$ cat config.mk
export PLATFORM = asap7
export DESIGN_NAME = pmod_als_responder
export DESIGN_NICKNAME = d
export VERILOG_FILES = /design/src/rtl/pmod_als_responder.sv
export SDC_FILE = /design/constraint.sdc
export NUM_CORES = 1
export LEC_CHECK = 0
export BUFFER_PORTS_ARGS = -buffer_cell BUFx4_ASAP7_75t_R
export CAP_MARGIN = 25
export CORE_UTILIZATION = 35
export CORNER = BC
export DETAILED_ROUTE_END_ITERATION = 10
export PLACE_DENSITY = 0.6
export SETUP_SLACK_MARGIN = 40.0
export SKIP_CTS_REPAIR_TIMING = 1
export SYNTH_ARGS = -nofsm -noshare
export SYNTH_HDL_FRONTEND = slang
export SYNTH_SLANG_ARGS = --single-unit
$ cat constraint.sdc
# times in ps, capacitances in fF
create_clock -name Clock -period 200 [get_ports Clock]
set_clock_uncertainty 20 [all_clocks]
set_input_delay 40 -clock Clock [delete_from_list [all_inputs] [get_ports Clock]]
set_output_delay 40 -clock Clock [all_outputs]
set_load 3 [all_outputs]
$ cat src/rtl/pmod_als_responder.sv
// pmod_als_responder: SPI mode-0 responder emulating the PmodALS ADC frame, oversampled on Clock
module pmod_als_responder #(
    parameter int SYNC_STAGES = 2,
    parameter int FRAME_BITS  = 16,
    parameter int LEAD_ZEROS  = 3
) (
    input  logic                  Clock,
    input  logic                  Reset,
    input  logic [7:0]            sample,
    input  logic                  load,
    input  logic                  SCLK,
    input  logic                  CS,
    input  logic                  MOSI,
    output logic                  MISO,
    output logic                  busy,
    output logic [FRAME_BITS-1:0] rx_data,
    output logic                  frame_done,
    output logic                  frame_err
);
    localparam int TAIL = FRAME_BITS - LEAD_ZEROS - 8;
    localparam int CW   = $clog2(FRAME_BITS + 2);

    typedef enum logic {IDLE, SHIFT} state_t;

    state_t                  state;
    logic [SYNC_STAGES-1:0]  sclk_sync, cs_sync, mosi_sync;
    logic                    sclk_d, cs_d;
    logic                    sclk_s, cs_s, mosi_s;
    logic                    sclk_rise, sclk_fall, cs_fall, cs_rise;
    logic [FRAME_BITS-1:0]   tx_sr, rx_sr, tx_init;
    logic [7:0]              serve, pending;
    logic                    pend_v;
    logic [CW-1:0]           bit_cnt;

    assign sclk_s    = sclk_sync[SYNC_STAGES-1];
    assign cs_s      = cs_sync[SYNC_STAGES-1];
    assign mosi_s    = mosi_sync[SYNC_STAGES-1];
    assign sclk_rise = sclk_s & ~sclk_d;
    assign sclk_fall = ~sclk_s & sclk_d;
    assign cs_fall   = ~cs_s & cs_d;
    assign cs_rise   = cs_s & ~cs_d;
    assign tx_init   = FRAME_BITS'(serve) << TAIL;
    assign MISO      = tx_sr[FRAME_BITS-1];

    // Pin synchronizers plus one delay flop each for edge detection; CS idles high
    always_ff @(posedge Clock) begin
        if (Reset) begin
            sclk_sync <= '0;
            cs_sync   <= '1;
            mosi_sync <= '0;
            sclk_d    <= 1'b0;
            cs_d      <= 1'b1;
        end else begin
            sclk_sync <= {sclk_sync[SYNC_STAGES-2:0], SCLK};
            cs_sync   <= {cs_sync[SYNC_STAGES-2:0], CS};
            mosi_sync <= {mosi_sync[SYNC_STAGES-2:0], MOSI};
            sclk_d    <= sclk_s;
            cs_d      <= cs_s;
        end
    end

    // Frame FSM: serve register, pending load, tx/rx shifting and end-of-frame reporting
    always_ff @(posedge Clock) begin
        if (Reset) begin
            state      <= IDLE;
            tx_sr      <= '0;
            rx_sr      <= '0;
            rx_data    <= '0;
            serve      <= '0;
            pending    <= '0;
            pend_v     <= 1'b0;
            bit_cnt    <= '0;
            busy       <= 1'b0;
            frame_done <= 1'b0;
            frame_err  <= 1'b0;
        end else begin
            frame_done <= 1'b0;
            frame_err  <= 1'b0;
            case (state)
                IDLE: begin
                    if (cs_fall) begin
                        state   <= SHIFT;
                        tx_sr   <= tx_init;
                        bit_cnt <= '0;
                        busy    <= 1'b1;
                        if (load) begin
                            pending <= sample;
                            pend_v  <= 1'b1;
                        end
                    end else if (load) begin
                        serve <= sample;
                    end
                end
                SHIFT: begin
                    if (cs_rise) begin
                        state  <= IDLE;
                        busy   <= 1'b0;
                        tx_sr  <= '0;
                        pend_v <= 1'b0;
                        serve  <= load ? sample : pend_v ? pending : serve;
                        if (bit_cnt == CW'(FRAME_BITS)) begin
                            rx_data    <= rx_sr;
                            frame_done <= 1'b1;
                        end else begin
                            frame_err <= 1'b1;
                        end
                    end else begin
                        if (load) begin
                            pending <= sample;
                            pend_v  <= 1'b1;
                        end
                        if (sclk_rise) begin
                            rx_sr <= {rx_sr[FRAME_BITS-2:0], mosi_s};
                            if (bit_cnt != CW'(FRAME_BITS + 1))
                                bit_cnt <= bit_cnt + 1'b1;
                        end
                        if (sclk_fall)
                            tx_sr <= {tx_sr[FRAME_BITS-2:0], 1'b0};
                    end
                end
                default: state <= IDLE;
            endcase
        end
    end
endmodule
==> results_dict.tcl, run 1 <==
set metrics [dict create \
    critPathCaptureType "flop" \
    drc 0 \
    syn_to_final_growth_pct 29.9 \
    dieArea_um2 188 \
    place_hpwl_um 537 \
    clockPowerShare 0.389 \
    final.fill_count 692 \
    grt_max_degree 34 \
    cts.sinks 77 \
    vias 3425 \
    worstMarginPinSlew_ps 55.1 \
    yosys_register_bits 77 \
    dpl_worst_slack_ps 7.54 \
    cts_buffers 9 \
    layout_min_cycle_time_ps 180 \
    finalHoldViolations 0 \
    power_frac_seq 0.501 \
    highest_layer "M5" \
    drv_slew 0 \
    synth_xor_area_frac 0 \
    root_buffer "BUFx4" \
    syn_inst 357 \
    dr_wl_m4_um 46 \
    drt-pass1-iter-count 3 \
    timing.fmax_mhz 5550 \
    crit_end "serve[4]" \
    run_status "completed" \
    placed_cells 472 \
    fin_nets 470 \
    r2r_end "serve[4]" \
    insertion_delay_ps 48 \
    ys_seq_area_frac 0.467 \
    r2r.worst_path.cells 6 \
    synthesis.nets 371 \
    power_density_mw_per_mm2 19600 \
    drive_gt1_frac 0.488 \
    grt_pass1_wl_um 1300 \
    synthesis.area_um2 48.1 \
    critical_path_class "flop to flop" \
    grtUsageTotal 0.0525 \
    num_rows 43 \
    wl_m3_um 427 \
    synthTopCellsByArea "DFFHQNx1 (47%), OA211x2 (13%), NAND2x1 (6.2%)" \
    grt_pass1_vias 2898 \
    synth-simple-area-share 0.180 \
    ioPinCount 34 \
    synth_area_leader_cell "DFFHQNx1" \
    cts_tree "built" \
    crit_fanout 16 \
    reg2reg_slack_ps 20 \
    p_sw_frac 0.238 \
    setup_ws_ps 19.8 \
    core_um2 135 \
    fin_crit_sh 0.901 \
    synth_compound_area_frac 0.253 \
    fin_cells 547 \
    detail_route.wl_per_cell_um 1.59 \
    required_ps 221 \
    worst_hold_startpoint "Reset" \
    comb_power_share 0.109 \
    synth_comb_area_leader "compound AO/OA/AOI/OAI gates" \
    layout_common_cells "DFFHQNx1 (74), OA211x2 (55), INVx1 (43)" \
    p_int_mw 0.935 \
    wl_m2_um 365 \
    ys_warn_count 1 \
    drv_cap 0 \
    overflow 0 \
    diodes 0 \
    seq_area_um2 22.5 \
    vias_per_cell 6.26 \
    dieHeight_um 13.7 \
    setup_viol 0 \
    cp_data_arrival_time_ps 201 \
    dieWidth_um 13.7 \
    port_buffers 33 \
    start_util 0.355 \
    routed_wl_um 868 \
    clk_pin_slew_ps 20 \
    r2r_start "cs_d" \
    min_path_type "input pin to flop" \
    layout_commonest_cell "DFFHQNx1" \
    cts_buffer_depth 2 \
    p_leak_nw 44.9 \
    synthAdderAreaFrac 0.00546 \
    irDropWorstVdd_mv 5.72 \
    yosysTopAreaCellShare 0.467 \
    start_kind "flop" \
    maxSlewHeadroom 0.828 \
    synth_cell_types 29 \
    multi_input_area_um2 22.0 \
    synth.avg_cell_area_um2 0.135 \
    htreeDepth 3 \
    gp_congestion 0.525 \
    power.total_mw 1.23 \
    antenna_left 0 \
    tns_ps 0 \
    startpoint "cs_d" \
    net-switching-power_mw 0.292 \
    drt_iter0_markers 94 \
    grt_setup_unrepaired "true" \
]
-- power groups by stage --
stage                     combinational [mW]  clock [mW]  sequential, mW
after floorplan                       0.0898           0           0.636
after global placement                 0.106           0           0.637
after detailed placement               0.106           0           0.637
after CTS                              0.107       0.483           0.615
after global routing                   0.140       0.502           0.616
final                                  0.134       0.478           0.615
-- cell usage after synthesis --
library cell   n
NAND2x2        2
OAI22x1        7
BUFx6f         3
AO21x1        28
NOR2x1        17
INVx3          1
OA21x2         6
MAJx2          2
DFFHQNx1      77
BUFx3          4
BUFx4f         3
AND5x2         1
AOI221x1       1
AND3x1         4
AND2x2         7
OAI21x1        1
INVx2          1
BUFx2         16
OR2x2          5
AOI21x1        6
OR4x1          2
OA22x2         1
OR3x1         19
INVx1         48
OA211x2       55
NAND2x1       34
AOI211x1       3
OR5x1          2
AND5x1         1
-- flip-flops by register name, indices dropped and copies added (netlist names), 2 cells and up --
register / count
bit_cnt: 5
sclk_sync: 2
tx_sr: 11
rx_sr: 16
serve: 8
pending: 8
cs_sync: 2
rx_data: 16
mosi_sync: 2
-- metrics by stage --
step                area (um2)   util  hold WS [ps]
finish                    62.5  0.461          5.10
global placement          53.9  0.398          10.3
CTS                       56.1  0.414         -14.4
detailed placement        53.9  0.398          10.9
global route              62.5  0.461          3.92
floorplan                 48.7      -          9.88
-- cell type report --
class | count | area share
clock inverter | 3 | 0.00397
timing repair buffer | 108 | 0.175
clock buffer | 13 | 0.0310
tap | 86 | 0.0401
multi-input combinational | 210 | 0.353
sequential | 77 | 0.360
inverter | 50 | 0.0369
-- logic make-up after synthesis --
| group | count (synthesis) |
|---|---|
| AOI/OAI and AO/OA | 108 |
| and+or+nand+nor | 94 |
| DFF | 77 |
| buffers and inverters | 76 |
| adders and majority gates | 2 |
-- critical path, cell delays in order (launching register included) --
cell and delay, ps:
DFFHQNx1 50, BUFx3 18, MAJx2 21, OAI21x1 11, BUFx6f 17, NAND2x1 11
OA211x2 20
-- metal layers --
metal | global-route usage | vias to the layer above
M2 | 0.115 | 1866
M1 | - | 1422
M7 | 0 | -
M3 | 0.0979 | 107
M6 | 0 | 0
M5 | 0.0248 | 0
M4 | 0.0208 | 30
-- worst min-delay path by stage --
stage | depth (start not counted) | end
final | 3 | tx_sr[5]
after detailed placement | 1 | cs_sync[1]
after floorplan | 1 | sclk_sync[1]
after global placement | 1 | sclk_sync[1]
after global routing | 3 | tx_sr[5]
after CTS | 2 | tx_sr[14]
Power figures use the tool's default switching activity.
==> inputs of run 2 (changes only) <==
Settings changed: ABC_AREA set to 1, PLACE_DENSITY 0.6 to 0.59.
==> results_dict.tcl, run 2 <==
set metrics [dict create \
    run_status "completed" \
    grt_max_degree 25 \
    irDropWorstVdd_mv 5.20 \
    hold_depth 4 \
    comb_power_share 0.169 \
    min_path_type "input pin to flop" \
    dieHeight_um 14.4 \
    slowest_stage "DFFHQNx2" \
    diodes 0 \
    fin_crit_sh 0.891 \
    p_sw_frac 0.288 \
    clockPowerShare 0.301 \
    drv_cap 0 \
    vias_per_cell 5.92 \
    num_rows 45 \
    antenna_left 0 \
    cp_common_cell "BUFx3" \
    worstMarginPinSlew_ps 68.7 \
    grtUsageTotal 0.0525 \
    seq_area_um2 22.5 \
    drt_iter0_markers 54 \
    drv_slew 0 \
    r2r.worst_path.cells 6 \
    finalHoldViolations 0 \
    grt_pass1_wl_um 1450 \
    synth-simple-area-share 0.138 \
    dieWidth_um 14.4 \
    net-switching-power_mw 0.340 \
    syn_to_final_growth_pct 21.1 \
    synth_xor_area_frac 0 \
    synth_area_leader_cell "DFFHQNx1" \
    port_buffers 33 \
    root_buffer "BUFx4" \
    drt-pass1-iter-count 2 \
    crit_fanout 5 \
    drc 0 \
    p_leak_nw 42.8 \
    ioPinCount 34 \
    reg2reg_slack_ps 22 \
    cts_tree "built" \
    r2r_start "state" \
    vias 3467 \
    ys_seq_area_frac 0.418 \
    gp_congestion 0.515 \
    routed_wl_um 901 \
    yosys_register_bits 77 \
    insertion_delay_ps 47 \
    required_ps 217 \
    worst_hold_startpoint "sample[0]" \
    place_area_um2 58.9 \
    yosysTopAreaCellShare 0.418 \
    synth.avg_cell_area_um2 0.129 \
    ys_warn_count 1 \
    synthTopCellsByCount "DFFHQNx1 (77), AOI21x1 (72), INVx1 (67)" \
    start_kind "flop" \
    place_hpwl_um 589 \
    r2r_end "serve[5]" \
    cts_buffers 9 \
    min_to "serve[0]" \
    clk_pin_slew_ps 19 \
    critPathCaptureType "flop" \
    synth_comb_area_leader "compound AO/OA/AOI/OAI gates" \
    fin_nets 506 \
    start_util 0.359 \
    grt_setup_unrepaired "true" \
    synth.most_common_cell "DFFHQNx1" \
    layout_common_cells "AOI21x1 (72), DFFHQNx1 (72), INVx1 (66)" \
    setup_viol 0 \
    core_um2 150 \
    layout_min_cycle_time_ps 178 \
    tns_ps 0 \
    multi_input_area_um2 25.5 \
    hold_slack_ps 2.33 \
    htreeDepth 3 \
    top_regs "rx_data x16, rx_sr x16, tx_sr x11" \
    power_frac_seq 0.530 \
    synthesis.area_um2 53.7 \
    fin_util 0.435 \
    power_density_mw_per_mm2 18100 \
    cp_data_arrival_time_ps 195 \
    synth_cell_types 24 \
    critical_path_class "flop to flop" \
    stdcell_area_um2 65.0 \
    synth_ff_type "DFFHQNx1" \
    dieArea_um2 207 \
    cts.sinks 77 \
    synthesis.nets 431 \
    cts_buffer_depth 2 \
    timing.fmax_mhz 5610 \
    p_int_mw 0.838 \
    grt_pass1_vias 3185 \
    crit_path_max_incr_delay_ps 52 \
    final.fill_count 772 \
    detail_route.wl_per_cell_um 1.54 \
    synthAdderAreaFrac 0.00244 \
    synth_compound_area_frac 0.329 \
    overflow 0 \
    syn_inst 417 \
    drive_gt1_frac 0.343 \
    maxSlewHeadroom 0.785 \
    synthArstFlopShare 0 \
    synthTopCellsByArea "DFFHQNx1 (42%), AOI21x1 (16%), OA21x2 (6.1%)" \
    worstPathCellList "INVx5, MAJx2, BUFx3, NOR2x2, BUFx3, AOI21x1" \
]
==> run 2: how the worst max path moves through the flow <==
stage,to,start,cells after the start
floorplan,rx_data[10],bit_cnt[3],7
global placement,bit_cnt[1],state,6
detailed placement,serve[0],state,5
CTS,serve[7],state,5
global route,serve[5],state,6
finish,serve[5],state,6
==> run 2: routing by layer <==
| metal | vias to the layer above | share of wire | wire (um) | GRT usage |
|---|---|---|---|---|
| M4 | 16 | 0.060 | 54 | 0.0205 |
| M7 | - | 0 | 0 | 0 |
| M3 | 100 | 0.49 | 442 | 0.0985 |
| M2 | 1851 | 0.43 | 389 | 0.123 |
| M1 | 1500 | - | - | - |
| M5 | 0 | 0.016 | 14 | 0.0146 |
| M6 | 0 | 0 | 0 | 0 |
==> run 2: cell type report <==
type,instances,area share
inverters,71,0.0513
well taps,90,0.0404
flip-flops and latches,77,0.346
clock inverters,5,0.00673
repair buffers,90,0.148
clock buffers,10,0.0159
multi-input cells,243,0.391
==> run 2: cell families (layout without fill, tap and decap cells) <==
logic type      count (synthesis)  count (layout)
simple gates                   80              81
compound gates                161             161
flops                          77              77
fa+ha+maj                       1               1
buf+inv                        98             176
==> run 2: metrics by stage <==
step | instances | power, mW | worst slack [ps]
floorplan | 417 | 0.794 | 14.0
global placement | 532 | 0.812 | 13.6
detailed placement | 532 | 0.814 | 12.7
CTS | 547 | 1.15 | 12.3
global route | 586 | 1.21 | 17.6
finish | 586 | 1.18 | 21.9
==> run 2: critical path, delay by kind of cell (launching register included) <==
family	cells	cell delay [ps]
and+or+nand+nor	1	9
DFF	1	52
AOI/OAI and AO/OA	1	8
adders and majority gates	1	28
buffers and inverters	3	47
==> run 2: power by group through the flow <==
stage               registers (mW)  logic, mW  clock network (mW)
floorplan                    0.645      0.149                   0
global placement             0.646      0.166                   0
detailed placement           0.647      0.167                   0
CTS                          0.625      0.167               0.361
global route                 0.625      0.209               0.378
finish                       0.624      0.199               0.354
==> inputs of run 3 (changes only) <==
Settings changed: SETUP_SLACK_MARGIN 40.0 to not set, SLEW_MARGIN set to 20.
==> results_dict.tcl, run 3 (synthesis gave the netlist of run 2 again) <==
set metrics [dict create \
    cts_tree "built" \
    gp_congestion 0.509 \
    reg2reg_slack_ps 12 \
    critPathCaptureType "flop" \
    drv_cap 0 \
    timing.fmax_mhz 5320 \
    crit_fanout 15 \
    drt-pass1-iter-count 3 \
    tns_ps 0 \
    num_rows 45 \
    fin_nets 478 \
    layout_commonest_cell "DFFHQNx1" \
    cts_buffer_depth 2 \
    power_density_mw_per_mm2 21200 \
    irDropWorstVdd_mv 5.51 \
    required_ps 219 \
    highest_layer "M5" \
    drt_iter0_markers 83 \
    detail_route.wl_per_cell_um 1.51 \
    diodes 0 \
    crit_family "flip-flops" \
    r2r.worst_path.cells 5 \
    root_buffer "BUFx4" \
    dieWidth_um 14.4 \
    min_to "serve[6]" \
    cts_buffers 9 \
    routed_wl_um 846 \
    grt_max_degree 30 \
    maxSlewHeadroom 0.770 \
    dr_wl_m4_um 43 \
    crit_path_max_incr_delay_ps 49 \
    grt_pass1_vias 3205 \
    drc 0 \
    overflow 0 \
    critical_path_class "flop to flop" \
    run_status "completed" \
    htreeDepth 3 \
    start_util 0.359 \
    hold_slack_ps 2.82 \
    clk_pin_slew_ps 19 \
    power.total_mw 1.32 \
    drv_slew 0 \
    drive_gt1_frac 0.288 \
    grt_pass1_wl_um 1460 \
    layout_min_cycle_time_ps 188 \
    fin_crit_sh 0.940 \
    ioPinCount 34 \
    cts.sinks 77 \
    core_um2 150 \
    place_hpwl_um 612 \
    r2r_end "serve[3]" \
    grt_setup_unrepaired "false" \
    cp_data_arrival_time_ps 207 \
    dieArea_um2 207 \
    start_kind "flop" \
    syn_to_final_growth_pct 16.0 \
    r2r_start "state" \
    slowest_stage "DFFHQNx1" \
    port_buffers 33 \
    wl_m3_um 388 \
    grtUsageTotal 0.0540 \
    min_path_type "input pin to flop" \
    vias_per_cell 6.12 \
    worstPathCellList "INVx4, MAJx2, NOR2x2, BUFx3, AOI21x1" \
    worst_hold_startpoint "sample[6]" \
    p_leak_nw 38.2 \
    vias 3422 \
    insertion_delay_ps 48 \
    worstMarginPinSlew_ps 73.5 \
    worst-path-buf-inv 2 \
    antenna_left 0 \
    wl_m2_um 383 \
    dieHeight_um 14.4 \
    layout_common_cells "DFFHQNx1 (77), AOI21x1 (72), INVx1 (67)" \
    hold_depth 4 \
    setup_viol 0 \
    finalHoldViolations 0 \
    top_regs "rx_data x16, rx_sr x16, tx_sr x11" \
]
==> run 3: routing by layer <==
layer  vias up  GRT usage
M1        1444          -
M4          31     0.0172
M7           -          0
M6           0          0
M5           0     0.0233
M2        1850      0.128
M3          97     0.0970
==> run 3: through the flow <==
| step | setup WS, ps | util | cells | area, um2 |
|---|---|---|---|---|
| floorplan | 11.0 | - | 417 | 53.7 |
| global placement | 13.6 | 0.392 | 530 | 58.7 |
| detailed placement | 12.4 | 0.392 | 530 | 58.7 |
| CTS | 13.1 | 0.410 | 546 | 61.3 |
| global route | 6.98 | 0.416 | 559 | 62.3 |
| finish | 11.9 | 0.416 | 559 | 62.3 |
==> run 3: worst min-delay path: cells and delay by family <==
family | cells | cell delay, ps
buffers and inverters | 1 | 16
AOI/OAI and AO/OA | 2 | 13
and+or+nand+nor | 1 | 14
==> run 3: worst max path at each step <==
| stage | startpoint | endpoint | slack, ps | cells after the start |
|---|---|---|---|---|
| 2_1_floorplan | bit_cnt[2] | rx_data[10] | 11 | 7 |
| 3_3_place_gp | state | serve[3] | 14 | 5 |
| 3_5_place_dp | state | serve[3] | 12 | 5 |
| 4_1_cts | state | serve[3] | 13 | 5 |
| 5_1_grt | state | bit_cnt[3] | 7 | 6 |
| 6_report | state | serve[3] | 12 | 5 |
==> run 3: cell type report <==
cell class / instances / area (um2)
Clock buffer: 13 / 2.10
Clock inverter: 3 / 0.554
Fill cell: 782 / 87.3
Inverter: 71 / 3.27
Multi-Input combinational cell: 242 / 25.2
Sequential cell: 77 / 22.5
Tap cell: 90 / 2.62
Timing Repair Buffer: 63 / 6.04
==> run 3: power by group <==
part	leakage [nW]	switching, mW	internal [mW]
Combinational	23.6	0.100	0.0710
Sequential	12.5	0.0144	0.609
Clock	2.15	0.233	0.294
Total	38.2	0.347	0.974
